### src/rtl/wait_rr_scheduler.sv
// Round-robin scheduler that grants one requester at a time and holds the grant
// for a per-requester wait count, with early abort and a fixed release gap.
module wait_rr_scheduler #(
  parameter int NREQ = 4,
  parameter int DW   = 32,
  parameter int CNTW = 8
) (
  input  logic                   clk,
  input  logic                   reset,
  input  logic [NREQ-1:0]        req,
  input  logic [NREQ*DW-1:0]     in_data,
  input  logic [NREQ*CNTW-1:0]   in_wait,
  input  logic                   abort,
  output logic [NREQ-1:0]        gnt,
  output logic [DW-1:0]          out1,
  output logic [NREQ-1:0]        done,
  output logic                   aborted,
  output logic                   busy,
  output logic [1:0]             state
);

  localparam int PW = (NREQ > 1) ? $clog2(NREQ) : 1;

  typedef enum logic [1:0] {
    IDLE    = 2'd0,
    HOLD    = 2'd1,
    RELEASE = 2'd2
  } state_t;

  state_t                 state_q, state_d;
  logic [PW-1:0]          ptr_q, ptr_d;
  logic [CNTW-1:0]        cnt_q, cnt_d;
  logic [NREQ-1:0]        gnt_q, gnt_d;
  logic signed [DW-1:0]   out1_q, out1_d;
  logic [NREQ-1:0]        done_q, done_d;
  logic                   aborted_q, aborted_d;
  logic                   busy_q, busy_d;

  logic                   win_found;
  logic [PW-1:0]          win_idx;
  logic [PW-1:0]          cand;
  logic signed [DW-1:0]   sel_data;
  logic [CNTW-1:0]        sel_wait;

  // A zero wait still holds the grant for one cycle.
  function automatic logic [CNTW-1:0] hold_len(input logic [CNTW-1:0] w);
    return (w == '0) ? CNTW'(1) : w;
  endfunction

  // Scan from the farthest candidate back to ptr so the first hit after ptr wins.
  always_comb begin
    win_found = 1'b0;
    win_idx   = '0;
    cand      = '0;
    for (int k = NREQ - 1; k >= 0; k--) begin
      cand = PW'((int'(ptr_q) + k) % NREQ);
      if (req[cand]) begin
        win_found = 1'b1;
        win_idx   = cand;
      end
    end
  end

  always_comb begin
    sel_data = '0;
    sel_wait = '0;
    for (int i = 0; i < NREQ; i++) begin
      if (win_idx == PW'(i)) begin
        sel_data = in_data[i*DW +: DW];
        sel_wait = in_wait[i*CNTW +: CNTW];
      end
    end
  end

  always_ff @(posedge clk) begin
    if (!reset) begin
      state_q   <= IDLE;
      ptr_q     <= '0;
      cnt_q     <= '0;
      gnt_q     <= '0;
      out1_q    <= '0;
      done_q    <= '0;
      aborted_q <= 1'b0;
      busy_q    <= 1'b0;
    end else begin
      state_q   <= state_d;
      ptr_q     <= ptr_d;
      cnt_q     <= cnt_d;
      gnt_q     <= gnt_d;
      out1_q    <= out1_d;
      done_q    <= done_d;
      aborted_q <= aborted_d;
      busy_q    <= busy_d;
    end
  end

  always_comb begin
    state_d = state_q;
    case (state_q)
      IDLE:    if (win_found) state_d = HOLD;
      HOLD:    if (abort || cnt_q == CNTW'(1)) state_d = RELEASE;
      RELEASE: state_d = IDLE;
      default: state_d = IDLE;
    endcase
  end

  // Abort takes priority over normal completion on the final hold cycle.
  always_comb begin
    gnt_d     = gnt_q;
    out1_d    = out1_q;
    cnt_d     = cnt_q;
    ptr_d     = ptr_q;
    busy_d    = busy_q;
    done_d    = '0;
    aborted_d = 1'b0;
    case (state_q)
      IDLE: begin
        if (win_found) begin
          gnt_d   = '0;
          gnt_d[win_idx] = 1'b1;
          out1_d  = sel_data;
          cnt_d   = hold_len(sel_wait);
          ptr_d   = (win_idx == PW'(NREQ - 1)) ? '0 : win_idx + PW'(1);
          busy_d  = 1'b1;
        end
      end
      HOLD: begin
        if (abort) begin
          gnt_d     = '0;
          busy_d    = 1'b0;
          aborted_d = 1'b1;
        end else if (cnt_q == CNTW'(1)) begin
          gnt_d  = '0;
          busy_d = 1'b0;
          done_d = gnt_q;
        end else if (cnt_q > CNTW'(1)) begin
          cnt_d = cnt_q - CNTW'(1);
        end
      end
      default: ;
    endcase
  end

  assign gnt     = gnt_q;
  assign out1    = out1_q;
  assign done    = done_q;
  assign aborted = aborted_q;
  assign busy    = busy_q;
  assign state   = state_q;

endmodule

### config.mk
export PLATFORM = asap7
export DESIGN_NAME = wait_rr_scheduler
export DESIGN_NICKNAME = d
export VERILOG_FILES = /design/src/rtl/wait_rr_scheduler.sv
export SDC_FILE = /design/constraint.sdc
export NUM_CORES = 1
export LEC_CHECK = 0
export BUFFER_PORTS_ARGS = -buffer_cell BUFx4_ASAP7_75t_R
export CORE_ASPECT_RATIO = 1.25
export CORE_MARGIN = 2.5
export CORE_UTILIZATION = 34
export CORNER = BC
export DETAILED_ROUTE_END_ITERATION = 16
export HOLD_SLACK_MARGIN = 12.0
export SLEW_MARGIN = 30
export SYNTH_ARGS = -nofsm -noshare
export SYNTH_HDL_FRONTEND = slang
export SYNTH_SLANG_ARGS = --single-unit
### constraint.sdc
# times in ps, capacitances in fF
create_clock -name clk -period 230 [get_ports clk]
set_input_delay 46 -clock clk [delete_from_list [all_inputs] [get_ports clk]]
set_output_delay 46 -clock clk [all_outputs]
set_load 0.5 [all_outputs]
### asap7_excerpts/config.mk
# Some lines of asap7/config.mk
# A value set with ?= is a default, which the design's own settings replace.
export DONT_USE_CELLS          = *x1p*_ASAP7* *xp*_ASAP7*
export DONT_USE_CELLS          += SDF* ICG*
export IO_PLACER_H             ?= M4
export IO_PLACER_V             ?= M5
export PLACE_DENSITY ?= 0.60
export MIN_ROUTING_LAYER       ?= M2
export MIN_CLK_ROUTING_LAYER   ?= M4
export MAX_ROUTING_LAYER       ?= M7
### asap7_excerpts/tech.lef
# Some lines of asap7/lef/asap7_tech_1x_201209.lef
LAYER M2
  TYPE ROUTING ;
  DIRECTION HORIZONTAL ;
  WIDTH 0.018 ;
  PITCH 0.045 0.036 ;
END M2
LAYER M3
  TYPE ROUTING ;
  DIRECTION VERTICAL ;
  PITCH 0.036 ;
  WIDTH 0.018 ;
END M3
LAYER M4
  TYPE ROUTING ;
  DIRECTION HORIZONTAL ;
  PITCH 0.048 ;
  WIDTH 0.024 ;
END M4
LAYER M5
  TYPE ROUTING ;
  DIRECTION VERTICAL ;
  PITCH 0.048 ;
  WIDTH 0.024 ;
END M5
LAYER M6
  TYPE ROUTING ;
  DIRECTION HORIZONTAL ;
  PITCH 0.064 ;
  WIDTH 0.032 ;
END M6
LAYER M7
  TYPE ROUTING ;
  DIRECTION VERTICAL ;
  PITCH 0.064 ;
  WIDTH 0.032 ;
  TYPE ROUTING ;
  DIRECTION VERTICAL ;
END M7
# Some lines of asap7/lef/asap7sc7p5t_28_R_1x_220121a.lef
SITE asap7sc7p5t
  CLASS CORE ;
  SIZE 0.054 BY 0.270 ;
END asap7sc7p5t
### asap7_excerpts/setRC.tcl
# Some lines of asap7/setRC.tcl
# kohm/um and fF/um, for estimates until the routed wires are extracted.
set_layer_rc -layer M2 -resistance 4.62311E-02 -capacitance 1.84542E-01
set_layer_rc -layer M3 -resistance 3.63251E-02 -capacitance 1.53955E-01
set_layer_rc -layer M4 -resistance 2.03083E-02 -capacitance 1.89434E-01
set_layer_rc -layer M5 -resistance 1.93005E-02 -capacitance 1.71593E-01
set_layer_rc -layer M6 -resistance 1.18619E-02 -capacitance 1.76146E-01
set_layer_rc -layer M7 -resistance 1.25311E-02 -capacitance 1.47030E-01
set_wire_rc -signal -resistance 3.23151E-02 -capacitance 1.73323E-01
set_wire_rc -clock -resistance 5.13971E-02 -capacitance 1.44549E-01
### asap7_excerpts/cells.lib
/* Excerpt of the cell library that the flow read, with its values unchanged. It holds, for a
   selection of cell families, the type with the most total area after synthesis of the first run.
   Some cells of the worst setup path after layout of the first run are included. Some of that
   path's arcs have their delay table, with only the index points near the path's slews and loads.
   Where several tables fit an arc's edges, the slowest sets its delay; tables that set no delay on
   this path are left out. All files have the units and conditions of the first. Everything else is
   left out. */
/* asap7/lib/NLDM/asap7sc7p5t_AO_RVT_FF_nldm_211120.lib.gz */
library (asap7sc7p5t_AO_RVT_FF_nldm_211120) {
  delay_model : table_lookup;
  capacitive_load_unit (1,ff);
  leakage_power_unit : "1pW";
  time_unit : "1ps";
  voltage_unit : "1V";
  nom_temperature : 0;
  nom_voltage : 0.77;
  operating_conditions (PVT_0P77V_0C) {
    process : 1;
    temperature : 0;
    voltage : 0.77;
  }
  lu_table_template (delay_template_7x7_x1) {
    variable_1 : input_net_transition;
    variable_2 : total_output_net_capacitance;
  }
  cell (AO21x1_ASAP7_75t_R) {
    area : 0.08748;
    pin (Y) {
      direction : output;
      function : "(A1 * A2) + (B)";
      timing () {
        related_pin : "B";
        timing_sense : positive_unate;
        timing_type : combinational;
        when : "(!A1 * A2)";
        cell_fall (delay_template_7x7_x1) {
          index_1 ("5, 10");
          index_2 ("0.72, 1.44");
          values ( \
            "14.9859, 17.1689", \
            "16.1007, 18.2854" \
          );
        }
      }
    }
    pin (A1) {
      direction : input;
      capacitance : 0.620008;
      rise_capacitance : 0.620008;
      fall_capacitance : 0.611597;
    }
    pin (A2) {
      direction : input;
      capacitance : 0.634173;
      rise_capacitance : 0.634173;
      fall_capacitance : 0.634001;
    }
    pin (B) {
      direction : input;
      capacitance : 0.634463;
      rise_capacitance : 0.626818;
      fall_capacitance : 0.634463;
    }
  }
  cell (AO221x1_ASAP7_75t_R) {
    area : 0.1458;
    leakage_power () {
      value : 77.6341;
    }
    pin (Y) {
      direction : output;
      function : "(A1 * A2) + (B1 * B2) + (C)";
    }
    pin (A1) {
      direction : input;
      capacitance : 0.524398;
      rise_capacitance : 0.51688;
      fall_capacitance : 0.524398;
    }
    pin (A2) {
      direction : input;
      capacitance : 0.490212;
      rise_capacitance : 0.487368;
      fall_capacitance : 0.490212;
    }
    pin (B1) {
      direction : input;
      capacitance : 0.570435;
      rise_capacitance : 0.570421;
      fall_capacitance : 0.570435;
    }
    pin (B2) {
      direction : input;
      capacitance : 0.537586;
      rise_capacitance : 0.537586;
      fall_capacitance : 0.532511;
    }
    pin (C) {
      direction : input;
      capacitance : 0.534412;
      rise_capacitance : 0.526688;
      fall_capacitance : 0.534412;
    }
  }
}
/* asap7/lib/NLDM/asap7sc7p5t_INVBUF_RVT_FF_nldm_220122.lib.gz */
library (asap7sc7p5t_INVBUF_RVT_FF_nldm_211120) {
  lu_table_template (delay_template_7x7_x1) {
    variable_1 : input_net_transition;
    variable_2 : total_output_net_capacitance;
  }
  cell (BUFx6f_ASAP7_75t_R) {
    area : 0.1458;
    pin (Y) {
      direction : output;
      function : "A";
      timing () {
        related_pin : "A";
        timing_sense : positive_unate;
        timing_type : combinational;
        cell_fall (delay_template_7x7_x1) {
          index_1 ("10, 20, 40");
          index_2 ("5.76, 11.52, 23.04");
          values ( \
            "14.9841, 17.745, 22.5971", \
            "18.0847, 20.795, 25.6444", \
            "22.59, 25.426, 30.38" \
          );
        }
      }
    }
    pin (A) {
      direction : input;
      capacitance : 1.33316;
      rise_capacitance : 1.33316;
      fall_capacitance : 1.32962;
    }
  }
}
/* asap7/lib/NLDM/asap7sc7p5t_OA_RVT_FF_nldm_211120.lib.gz */
library (asap7sc7p5t_OA_RVT_FF_nldm_211120) {
  lu_table_template (delay_template_7x7_x1) {
    variable_1 : input_net_transition;
    variable_2 : total_output_net_capacitance;
  }
  cell (OA211x2_ASAP7_75t_R) {
    area : 0.11664;
    leakage_power () {
      value : 109.87;
    }
    pin (Y) {
      direction : output;
      function : "(A1 * B * C) + (A2 * B * C)";
    }
    pin (A1) {
      direction : input;
      capacitance : 0.541166;
      rise_capacitance : 0.536639;
      fall_capacitance : 0.541166;
    }
    pin (A2) {
      direction : input;
      capacitance : 0.570419;
      rise_capacitance : 0.570067;
      fall_capacitance : 0.570419;
    }
    pin (B) {
      direction : input;
      capacitance : 0.437017;
      rise_capacitance : 0.437017;
      fall_capacitance : 0.430291;
    }
    pin (C) {
      direction : input;
      capacitance : 0.447261;
      rise_capacitance : 0.447261;
      fall_capacitance : 0.439142;
    }
  }
  cell (OAI21x1_ASAP7_75t_R) {
    area : 0.11664;
    pin (Y) {
      direction : output;
      function : "(!A1 * !A2) + (!B)";
      timing () {
        related_pin : "B";
        timing_sense : negative_unate;
        timing_type : combinational;
        when : "(!A1 * A2)";
        cell_fall (delay_template_7x7_x1) {
          index_1 ("5, 10, 20");
          index_2 ("1.44, 2.88");
          values ( \
            "7.94793, 10.8912", \
            "9.36725, 12.2977", \
            "11.7389, 15.2334" \
          );
        }
      }
    }
    pin (A1) {
      direction : input;
      capacitance : 1.23921;
      rise_capacitance : 1.23921;
      fall_capacitance : 1.22492;
    }
    pin (A2) {
      direction : input;
      capacitance : 1.07892;
      rise_capacitance : 1.07761;
      fall_capacitance : 1.07892;
    }
    pin (B) {
      direction : input;
      capacitance : 1.37889;
      rise_capacitance : 1.37827;
      fall_capacitance : 1.37889;
    }
  }
}
/* asap7/lib/NLDM/asap7sc7p5t_SIMPLE_RVT_FF_nldm_211120.lib.gz */
library (asap7sc7p5t_SIMPLE_RVT_FF_nldm_250407) {
  lu_table_template (delay_template_7x7) {
    variable_1 : input_net_transition;
    variable_2 : total_output_net_capacitance;
  }
  cell (AND2x2_ASAP7_75t_R) {
    area : 0.08748;
    pin (Y) {
      direction : output;
      function : "(A * B)";
      timing () {
        related_pin : "B";
        timing_sense : positive_unate;
        timing_type : combinational;
        cell_fall (delay_template_7x7) {
          index_1 ("10, 20");
          index_2 ("1.44, 2.88");
          values ( \
            "15.5715, 17.8149", \
            "18.7696, 20.9977" \
          );
        }
      }
    }
    pin (A) {
      direction : input;
      capacitance : 0.565527;
      rise_capacitance : 0.565527;
      fall_capacitance : 0.554236;
    }
    pin (B) {
      direction : input;
      capacitance : 0.577011;
      rise_capacitance : 0.576139;
      fall_capacitance : 0.577011;
    }
  }
  cell (NAND2x1_ASAP7_75t_R) {
    area : 0.08748;
    pin (Y) {
      direction : output;
      function : "(!A) + (!B)";
      timing () {
        related_pin : "A";
        timing_sense : negative_unate;
        timing_type : combinational;
        cell_rise (delay_template_7x7) {
          index_1 ("10, 20, 40");
          index_2 ("0.72, 1.44, 2.88");
          values ( \
            "9.39398, 11.4082, 15.3268", \
            "12.2943, 14.6909, 18.764", \
            "16.4925, 19.5726, 24.8797" \
          );
        }
      }
    }
    pin (A) {
      direction : input;
      capacitance : 1.07898;
      rise_capacitance : 1.07898;
      fall_capacitance : 1.04531;
    }
    pin (B) {
      direction : input;
      capacitance : 1.08055;
      rise_capacitance : 1.07894;
      fall_capacitance : 1.08055;
    }
  }
}
/* asap7/lib/NLDM/asap7sc7p5t_SEQ_RVT_FF_nldm_220123.lib */
library (asap7sc7p5t_SEQ_RVT_FF_nldm_220123) {
  cell (DFFHQNx1_ASAP7_75t_R) {
    area : 0.2916;
    leakage_power () {
      value : 150.698;
    }
    pin (QN) {
      direction : output;
      function : "IQN";
    }
    pin (CLK) {
      direction : input;
      capacitance : 0.52201;
      rise_capacitance : 0.517449;
      fall_capacitance : 0.52201;
    }
    pin (D) {
      direction : input;
      capacitance : 0.62135;
      rise_capacitance : 0.62135;
      fall_capacitance : 0.619256;
    }
    ff (IQN,IQNN) {
      clocked_on : "CLK";
      next_state : "!D";
    }
  }
}
# Use of the excerpt's cells after synthesis of the first run
# synth_cell_usage
lib_cell	count	total_area_um2
DFFHQNx1	54	15.746
OA211x2	54	6.299
AO221x1	32	4.666
AO21x1	45	3.937
AND2x2	42	3.674
NAND2x1	40	3.499
BUFx6f	7	1.021
OAI21x1	5	0.583
other types (19)	206	18.035
all cells	485	57.460

# Cell delays on the worst setup path of the routed design of the first run
# Extracted parasitics: loads include the wires, and delays are computed at the effective capacitance, not at the whole load.
# layout_launch
kind	register to register
launch_clock_arrival_ps	44.4
# layout_arcs
lib_cell	pins	edge_in_out	wire_delay_in_ps	input_transition_ps	fanout	load_fF	cell_delay_ps
DFFHQNx1	CLK to QN	rise to fall	0.0	22.5	4	4.51	51.0
NAND2x1	A to Y	fall to rise	0.9	34.5	2	1.36	17.9
AO21x1	A2 to Y	rise to rise	0.1	19.2	2	2.14	20.0
OAI21x1	B to Y	rise to fall	0.1	16.3	2	2.13	12.4
BUFx6f	A to Y	fall to fall	0.1	15.8	19	15.17	18.8
BUFx6f	A to Y	fall to fall	5.3	24.2	14	10.62	20.3
AND2x2	B to Y	fall to fall	2.4	16.0	1	0.72	16.4
AO21x1	B to Y	fall to fall	0.1	5.5	1	0.67	14.9
AO221x1	B1 to Y	fall to fall	0.1	7.9	1	0.62	19.3
OA211x2	A2 to Y	fall to fall	0.0	8.2	1	0.71	21.7
# layout_capture
arrival_ps	266.3
required_ps	273.7
setup_slack_ps	7.3

==> results of run 1 <==
==> through the flow <==
stage	utilization [%]	hold WS, ps	TNS (ps)	instance area [µm²]
3_3_place_gp	49.9	40.2	-6.26	82.5
2_1_floorplan	-	38.4	0	57.5
5_1_grt	50.4	13.3	0	83.3
3_5_place_dp	49.9	40.6	-25.3	82.5
6_report	50.4	14.5	0	83.3
4_1_cts	50.4	14.3	0	83.3
==> synth_stat cells, drive strengths merged (6+ instances only) <==
cell / n
DFFHQN: 54
OA211: 54
INV: 51
AND3: 46
AO21: 46
BUF: 45
AND2: 42
NAND2: 40
AO221: 32
OA21: 17
NOR2: 12
AO211: 10
AOI21: 9
OR3: 6
==> cell families (layout without fill, tap and decap cells) <==
family | after synthesis | after routing | synth area share (%)
DFF | 54 | 54 | 27.4
and+or+nand+nor | 157 | 157 | 24.2
AOI/OAI and AO/OA | 178 | 178 | 37.6
buffers and inverters | 96 | 309 | 10.8
==> critical path: cells and delay by family (launching register included) <==
kind	cells	cell delay [ps]
compound gates	5	88
flops	1	51
buf+inv	2	39
simple gates	2	34
==> report_power, final <==
part / internal [mW] / total [mW] / leakage [nW] / switching (mW)
combinational: 0.543 / 0.928 / 43.9 / 0.385
sequential: 0.454 / 0.501 / 8.70 / 0.0472
clock: 0.0840 / 0.199 / 0.641 / 0.115
==> layer usage <==
layer  share of wire, %  wire (µm)  track usage (%)  vias to the layer above
M4                   14        278             4.86                      162
M6                    0          0                0                        0
M5                   14        281             6.14                        2
M2                   31        635             12.8                     2849
M3                   42        855             13.1                      392
M1                    -          -                -                     2160
M7                    0          0                0                        -
==> final timing paths <==
kind / from / endpoint
hold / removal: abort / aborted
setup reg to reg: ptr_q[0] / out1[21]
setup / recovery: ptr_q[0] / out1[21]
hold reg to reg: gnt[3] / done[3]
==> sequential cells by signal, indices dropped and copies added (netlist names) <==
register  flops
busy          1
aborted       1
ptr_q         2
cnt_q         8
done          4
gnt           4
state         2
out1         32
==> layout by cell type (no fill, tap or decap) <==
cell      Yosys  routed
AO211x2      10      10
AND4x1        5       5
NOR2x1       12      12
BUFx4f        1       3
INVx1        50      50
OA211x2      54      54
NAND2x1      40      40
AND5x1        1       1
OR3x1         6       6
AND2x2       42      42
AO21x2        1       1
AND3x1       46      46
AOI21x1       9       9
BUFx6f        7      14
AOI211x1      5       5
OR4x1         1       1
OA21x2       17      17
BUFx4         0     215
AO21x1       45      45
INVx2         1       1
AO221x1      32      32
BUFx3         6      26
DFFHQNx1     54      54
OR2x2         3       3
OAI21x1       5       5
NAND3x2       0       1
==> final cells by class <==
class / instances / area, µm² / area share (%)
inverters: 51 / 2.25 / 2.69
clock buffers: 8 / 0.860 / 1.03
repair buffers: 250 / 25.7 / 30.9
well taps: 106 / 3.09 / 3.71
flip-flops and latches: 54 / 15.7 / 18.9
multi-input cells: 335 / 35.6 / 42.8
==> impl_results.md, run 1 <==
* Period minus WS final at 223 ps
* GPL Wtd Cong at 0.555
* Pwr per Cell Area at 19500 nW/µm²
* Starting density of the core at 34.7%
* Crit path DAT at 266 ps
* Placed cell count at 796
* Clock latency on the worst-skew pair at 44 ps
* Final Cycle Share at 96.8%
* WP data required at 274 ps
* Mapped Cells at 485
* Clock Tree Root: BUFx4
* Async SR Flop Fraction at 0%
* Number of diodes at 0
* Number of global-route vias before repair at 5266
* CTS tree: done
* Global-route wire length before repair at 3.01 mm
* Crit end category: flip-flop
* Hold depth at 2
* Clock tree buffer depth at 2
* Clock sink count at 54
* Synthesized area at 57.5 µm²
* GRT Resource Usage Total at 7.40%
* Yosys reg bits at 54
* Peak VDD IR at 5.29 mV
* MaxCap Viol Count at 0
* Die ar. at 325 µm²
* DP Wirelength at 1.74 mm
* Crit Path Class: reg -> reg
* Top-Level Pins at 211
* Hold-fix buffers at CTS at 0
* Slew margin rel. at 73.8%
* Worst path slowest cell: DFFHQNx1
* DR pass1 iterations at 4
* Cells on worst reg2reg path at 9
* Library cells used by synthesis at 27
* Pre-CTS setup slack at -3.30 ps
* Measured slew at the worst slew-check pin at 83.7 ps
* Max Clock Skew at 3.31 ps
* Share of cells above drive strength 1 at 55.4%
* Area leader, netlist: DFFHQNx1
* Nets at 864
* WL/cell at 2.55 µm
* Total power at 1.63 mW
* Top cells by area, synth: DFFHQNx1 (27%), OA211x2 (11%), AO221x1 (8.1%)
* DRC Markers at 0
* Synth top area share at 27.4%
* Max Clock Freq at 4490 MHz
* Status: finished, final reports clean
* Num rows at 53
* Fillers at 922
* Ys Warns at 1
* CP max stage delay at 51 ps
* Initial DRC Count at 136
* HP Class: in -> reg
* Total Wirelength at 2.05 mm
* Endpoints failing setup at 0
* Crit path launch type: flip-flop
* RSZ-0062 raised after global routing: false
* Worst Setup Slack, final at 7.34 ps
* ANT nets after route at 0
* R2R Setup Slk at 7 ps
* Synth Net Count at 652
* Most common flop cell mapped by yosys: DFFHQNx1
* Seq/Total Area, Yosys at 27.4%
* PortBufs at 210
* Largest net degree at the start of global routing at 45
* Num CTS Buffers at 5
* Post-DR vias/cell at 6.92
* Resized cells post-CTS at 0
* Post-route insts no fill at 804
* Lkg Pwr at 53.2 nW
* Fin. max-slew vios at 0
* Number of H-tree levels at 2
* Area Overhead vs Synth at 45.0%
* DIE WIDTH at 16.6 µm
* Hold Vio Cnt, Final at 0
* Setup Fix Bufs, Post-CTS at 0
* Avg Cell Area, Syn at 0.118 µm²
* Via count at 5565
* Worst-path cell chain: NAND2x1, AO21x1, OAI21x1, BUFx6f, BUFx6f, AND2x2, AO21x1, AO221x1, OA211x2
* Clk slew on worst S/H paths at 24 ps
* Worst-path maximum fanout at 19
* GRT overflow at 0
* Core box area at 165 µm²
* Die height at 19.5 µm
Power figures use the tool's default switching activity.
==> inputs of run 2 (changes only) <==
==> constraint.sdc (replaced) <==
# times in ps, capacitances in fF
create_clock -name clk -period 230 [get_ports clk]
set_input_delay 34.5 -clock clk [delete_from_list [all_inputs] [get_ports clk]]
set_output_delay 34.5 -clock clk [all_outputs]
set_load 0.5 [all_outputs]
==> impl_results.md, run 2 (synthesis gave the netlist of run 1 again) <==
* DR pass1 iterations at 4 (unchanged)
* DIE WIDTH at 16.6 µm (unchanged)
* Crit path DAT at 280 ps (+14 ps)
* Lkg Pwr at 53.8 nW (+1.1%)
* Crit Path Class: reg -> reg
* Crit end category: flip-flop
* Failing checks: negative setup slack
* HP Class: in -> reg
* Status: finished with violations
* Total power at 1.66 mW (+2.0%)
* Max Clock Freq at 4260 MHz (-5.2%)
* Worst Setup Slack, final at -4.87 ps (-12.2 ps)
* Total Wirelength at 2.06 mm (+0.15%)
* WP data required at 275 ps (+2 ps)
* Slew margin rel. at 72.3% (-1.5 points)
* FF+latch area at 15.7 µm² (unchanged)
* Die ar. at 325 µm² (unchanged)
* Fin. max-slew vios at 0 (unchanged)
* Internal at 1.11 mW (+2.4%)
* CP max stage delay at 48 ps (-3 ps)
* Commonest cells after routing, fill and taps aside: BUFx4 (215), OA211x2 (54), DFFHQNx1 (54)
* Commonest non-fill, non-tap cell in the layout: BUFx4
* Peak VDD IR at 4.52 mV (-15%)
* Worst-path cell chain: NAND2x1, AO21x1, OAI21x1, BUFx10, AND2x4, AO21x1, AO221x1, OA211x2
* DP Wirelength at 1.72 mm (-0.92%)
* Clock tree buffer depth at 2 (unchanged)
* Clock latency on the worst-skew pair at 45 ps (about the same)
* RSZ-0062 raised after global routing: true
* Number of global-route vias before repair at 5177 (-1.7%)
* Num CTS Buffers at 5 (unchanged)
* Sequential fraction of design power at 30.2% (-0.6 points)
* Top-Level Pins at 211 (unchanged)
* Measured slew at the worst slew-check pin at 88.6 ps (+4.90 ps)
* Via count at 5501 (-1.2%)
* DRC Markers at 0 (unchanged)
* Clk slew on worst S/H paths at 24 ps (about the same)
* DR WL M3 at 815 µm (-4.7%)
* MaxCap Viol Count at 0 (unchanged)
* Worst path slowest cell: DFFHQNx1
* Layout Utilization at 50.5% (+0.14 points)
* CP most frequent cell: AO21x1
* Clock Tree Root: BUFx4
* Max Clock Skew at 3.36 ps (+0.0524 ps)
* Combinational share of power at 55.7% (-1.3 points)
* M2 wire length at 640 µm (+0.79%)
* GRT overflow at 0 (unchanged)
* Area Overhead vs Synth at 45.4%
* Num rows at 53 (unchanged)
* Post-DR vias/cell at 6.89 (-0.41%)
* Global-route wire length before repair at 2.98 mm (-0.96%)
* Area of the multi-input gates at 36.2 µm² (+1.5%)
* GPL Wtd Cong at 0.567 (+2.2%)
* Max FFs per register at 32 (unchanged)
* Clock share of power at 14.1% (+1.9 points)
* Pwr per Cell Area at 19900 nW/µm² (+1.8%)
* Initial DRC Count at 141 (+3.7%)
* M4 WL at 291 µm (+4.7%)
* Clock sink count at 54 (unchanged)
* Crit path launch type: flip-flop
* Share of cells above drive strength 1 at 55.1% (-0.39 points)
* Largest net degree at the start of global routing at 41 (-8.9%)
* ANT nets after route at 0 (unchanged)
* CTS tree: done
* WL/cell at 2.58 µm (+0.90%)
* Number of H-tree levels at 2 (unchanged)
* Net switching power at 0.555 mW (+1.4%)
* GRT Resource Usage Total at 7.34% (-0.056 points)
* Die height at 19.5 µm (unchanged)
* Period minus WS final at 235 ps (+12.2 ps)
* Fraction of power spent switching nets at 33.4% (-0.22 points)
* Starting density of the core at 34.7% (unchanged)
* Fillers at 932 (+1.1%)
* Hold Vio Cnt, Final at 0 (unchanged)
* Core box area at 165 µm² (unchanged)
* Endpoints failing setup at 12 (+12)
* PortBufs at 210 (unchanged)
* Worst-path maximum fanout at 40 (+21)
* Number of diodes at 0 (unchanged)
* Nets at 858 (-0.69%)
* Final Cycle Share at 102% (+5.3 points)
## run 2: changes by cell type in the layout (fill, tap and decap cells not counted), sizes merged
cell and delta:
INV +1, BUF -7
## run 2: final cells by class
cell class / instances / share of cell area [%]
timing repair buffer: 244 / 30.2
multi-input combinational: 335 / 43.3
clock inverter: 1 / 0.0872
tap: 106 / 3.70
clock buffer: 7 / 1.17
inverter: 51 / 2.69
sequential: 54 / 18.8
## run 2: repair_timing
item                                    4_1_cts  5_1_grt
resized for setup                             0       10
hold endpoints to repair                      1        0
hold buffers                                  1        0
endpoints found under the setup margin        0       14
setup buffers                                 0        2
## run 2: power groups by stage
stage                     Combinational, mW  Sequential, mW  Clock (mW)
final                                 0.926           0.501       0.235
after global routing                  0.966           0.506       0.246
after CTS                             0.916           0.502       0.237
after detailed placement              0.914           0.516           0
after global placement                0.911           0.515           0
after floorplan                       0.642           0.515           0
## run 2: worst max-delay path, delay by kind of cell, from the launching register on
kind,cells,cell delay (ps)
AOI/OAI and AO/OA,5,91
DFF,1,48
and+or+nand+nor,2,47
buffers and inverters,1,22
## run 2: metrics by stage
step / worst slack (ps) / hold slack [ps] / instance area [µm²] / instances / TNS [ps]
2_1_floorplan: 13.8 / 34.0 / 57.5 / 485 / 0
3_3_place_gp: 7.12 / 40.4 / 81.7 / 787 / 0
3_5_place_dp: 5.73 / 40.4 / 81.7 / 787 / 0
4_1_cts: 10.3 / 14.3 / 82.8 / 796 / 0
5_1_grt: -2.30 / 13.9 / 83.6 / 798 / -11.7
6_report: -4.87 / 15.0 / 83.6 / 798 / -31.6
## run 2: layer usage
layer,track usage [%],vias to the layer above
M3,12.5,386
M6,0,0
M5,6.59,2
M2,12.7,2804
M4,4.98,161
M7,0,-
M1,-,2148
## run 2: final timing paths
kind	startpoint	end	slack (ps)	depth (start not counted)
setup / recovery	ptr_q[0]	out1[22]	-5	8
hold / removal	abort	aborted	15	3
setup reg to reg	ptr_q[0]	out1[22]	-5	8
hold reg to reg	gnt[0]	done[0]	40	1
==> inputs of run 3 (changes only) <==
clock period = 240 ps   (was 230 ps; I/O delays follow)
==> impl_results.md, run 3 (synthesis gave the netlist of run 1 again) <==
* Clock latency on the worst-skew pair at 46 ps (about the same)
* Clock Tree Root: BUFx4
* Worst-path cell chain: NAND2x1, AO21x1, OAI21x1, BUFx6f, AND2x2, AO21x1, AO221x1, OA211x2
* Clock tree buffer depth at 2 (unchanged)
* DRC Markers at 0 (unchanged)
* CP max stage delay at 49 ps (about the same)
* DR pass1 iterations at 4 (unchanged)
* GRT Resource Usage Total at 7.30% (-0.045 points)
* Total Wirelength at 2.05 mm (-0.44%)
* Status: finished, final reports clean
* Hold Vio Cnt, Final at 0 (unchanged)
* Die ar. at 325 µm² (unchanged)
* Cells on worst reg2reg path at 8 (unchanged)
* Max Clock Skew at 3.44 ps (+0.0833 ps)
* Endpoints failing setup at 0 (-12)
* Commonest non-fill, non-tap cell in the layout: BUFx4
* Layout Utilization at 49.5% (-0.99 points)
* WP data required at 284 ps (+8 ps)
* Lkg Pwr at 51.8 nW (-3.6%)
* Peak VDD IR at 3.64 mV (-20%)
* Worst-path maximum fanout at 38 (-5.0%)
* Clk slew on worst S/H paths at 25 ps (about the same)
* HP Class: in -> reg
* Period minus WS final at 227 ps (-8.00 ps)
* Fin Hold WS at 15.6 ps (+0.647 ps)
* Final Cycle Share at 94.5% (-7.6 points)
* ANT nets after route at 0 (unchanged)
* Worst path slowest cell: DFFHQNx1
* Num rows at 53 (unchanged)
* Number of diodes at 0 (unchanged)
* Worst reg2reg startpoint: ptr_q[0]
* Commonest cells after routing, fill and taps aside: BUFx4 (215), OA211x2 (54), DFFHQNx1 (54)
* GPL Wtd Cong at 0.552 (-2.6%)
* Fillers at 904 (-3.0%)
* Placed cell count at 783 (-0.51%)
* M2 wire length at 631 µm (-1.4%)
* M4 WL at 293 µm (+0.69%)
* Die height at 19.5 µm (unchanged)
* DP Wirelength at 1.70 mm (-1.3%)
* WL/cell at 2.59 µm (+0.44%)
* Slew margin rel. at 73.1% (+0.77 points)
* Fin. max-slew vios at 0 (unchanged)
* Terminus of the critical flop-to-flop path: out1[14]
* Pre-CTS setup slack at 12.6 ps (+6.90 ps)
* Top-Level Pins at 211 (unchanged)
* Pwr per Cell Area at 18500 nW/µm² (-6.9%)
* GRT overflow at 0 (unchanged)
* R2R Setup Slk at 13 ps (+18 ps)
* Crit end category: flip-flop
* Num CTS Buffers at 5 (unchanged)
* Worst Setup Slack, final at 13.1 ps (+18.0 ps)
* Max Clock Freq at 4410 MHz (+3.5%)
* Hold depth at 3 (unchanged)
* Max FFs per register at 32 (unchanged)
* Hold EP: aborted
* Nets at 852 (-0.70%)
* Post-route insts no fill at 791 (-0.88%)
* Number of H-tree levels at 2 (unchanged)
* DR WL M3 at 847 µm (+3.9%)
* Top layer in use: M5
* Area Overhead vs Synth at 42.6%
* CP startpoint: ptr_q[0]
* Global-route wire length before repair at 2.98 mm (-0.23%)
* Crit path DAT at 271 ps (-10 ps)
* Crit path launch type: flip-flop
* CTS tree: done
* Starting density of the core at 34.7% (unchanged)
* Clock sink count at 54 (unchanged)
* RSZ-0062 raised after global routing: false
* Crit Path Class: reg -> reg
* Initial DRC Count at 122 (-13%)
* Resized cells post-CTS at 0 (unchanged)
* CP most frequent cell: AO21x1
* Largest net degree at the start of global routing at 45 (+9.8%)
* MaxCap Viol Count at 0 (unchanged)
* Via count at 5447 (-0.98%)
* Post-DR vias/cell at 6.89 (-0.11%)
* Setup TNS at 0 ps (+31.6 ps)
* Measured slew at the worst slew-check pin at 86.1 ps (-2.48 ps)
* PortBufs at 210 (unchanged)
* Share of cells above drive strength 1 at 54.6% (-0.46 points)
* DIE WIDTH at 16.6 µm (unchanged)
* Min-delay src: abort
* Number of global-route vias before repair at 5188 (+0.21%)
* Core box area at 165 µm² (unchanged)
## run 3: where the power goes
part / internal, mW / total [mW] / leakage, nW / switching, mW
registers: 0.435 / 0.480 / 8.70 / 0.0453
logic: 0.498 / 0.862 / 42.6 / 0.364
clock network: 0.0630 / 0.174 / 0.516 / 0.111
## run 3: area by class of cell
cell class / count / area, µm² / area share, %
multi-input combinational: 335 / 35.6 / 43.5
inverter: 51 / 2.25 / 2.74
timing repair buffer: 238 / 24.5 / 29.9
sequential: 54 / 15.7 / 19.2
clock buffer: 6 / 0.627 / 0.765
clock inverter: 1 / 0.0729 / 0.0890
tap: 106 / 3.09 / 3.77
## run 3: worst max-delay path by stage
stage,slack (ps),endpoint
2_1_floorplan,24,cnt_q[0]
3_3_place_gp,15,cnt_q[5]
3_5_place_dp,13,cnt_q[5]
4_1_cts,20,cnt_q[5]
5_1_grt,6,out1[15]
6_report,13,out1[14]
## run 3: stage by stage
stage | instance area, µm² | power, mW
2_1_floorplan | 57.5 | 1.11
3_3_place_gp | 81.2 | 1.36
3_5_place_dp | 81.2 | 1.36
4_1_cts | 81.9 | 1.53
5_1_grt | 81.9 | 1.57
6_report | 81.9 | 1.52
## run 3: timing repair
item / in CTS / in global routing
endpoints found under the hold margin: 1 / 0
setup endpoints to repair: 0 / 0
setup buffers: 0 / 0
hold buffers: 1 / 0
## run 3: metal layers
layer  track usage [%]  vias to the layer above
M7                   0                        -
M6                   0                        0
M5                5.66                        0
M4                4.82                      147
M3                13.1                      407
M2                12.8                     2758
M1                   -                     2135
## run 3: critical path, delay by kind of cell, from the launching register on
family / cells / cell delay, ps
AO/OA/AOI/OAI: 5 / 93
flip-flops: 1 / 49
AND/OR/NAND/NOR: 2 / 44
buffers and inverters: 1 / 20
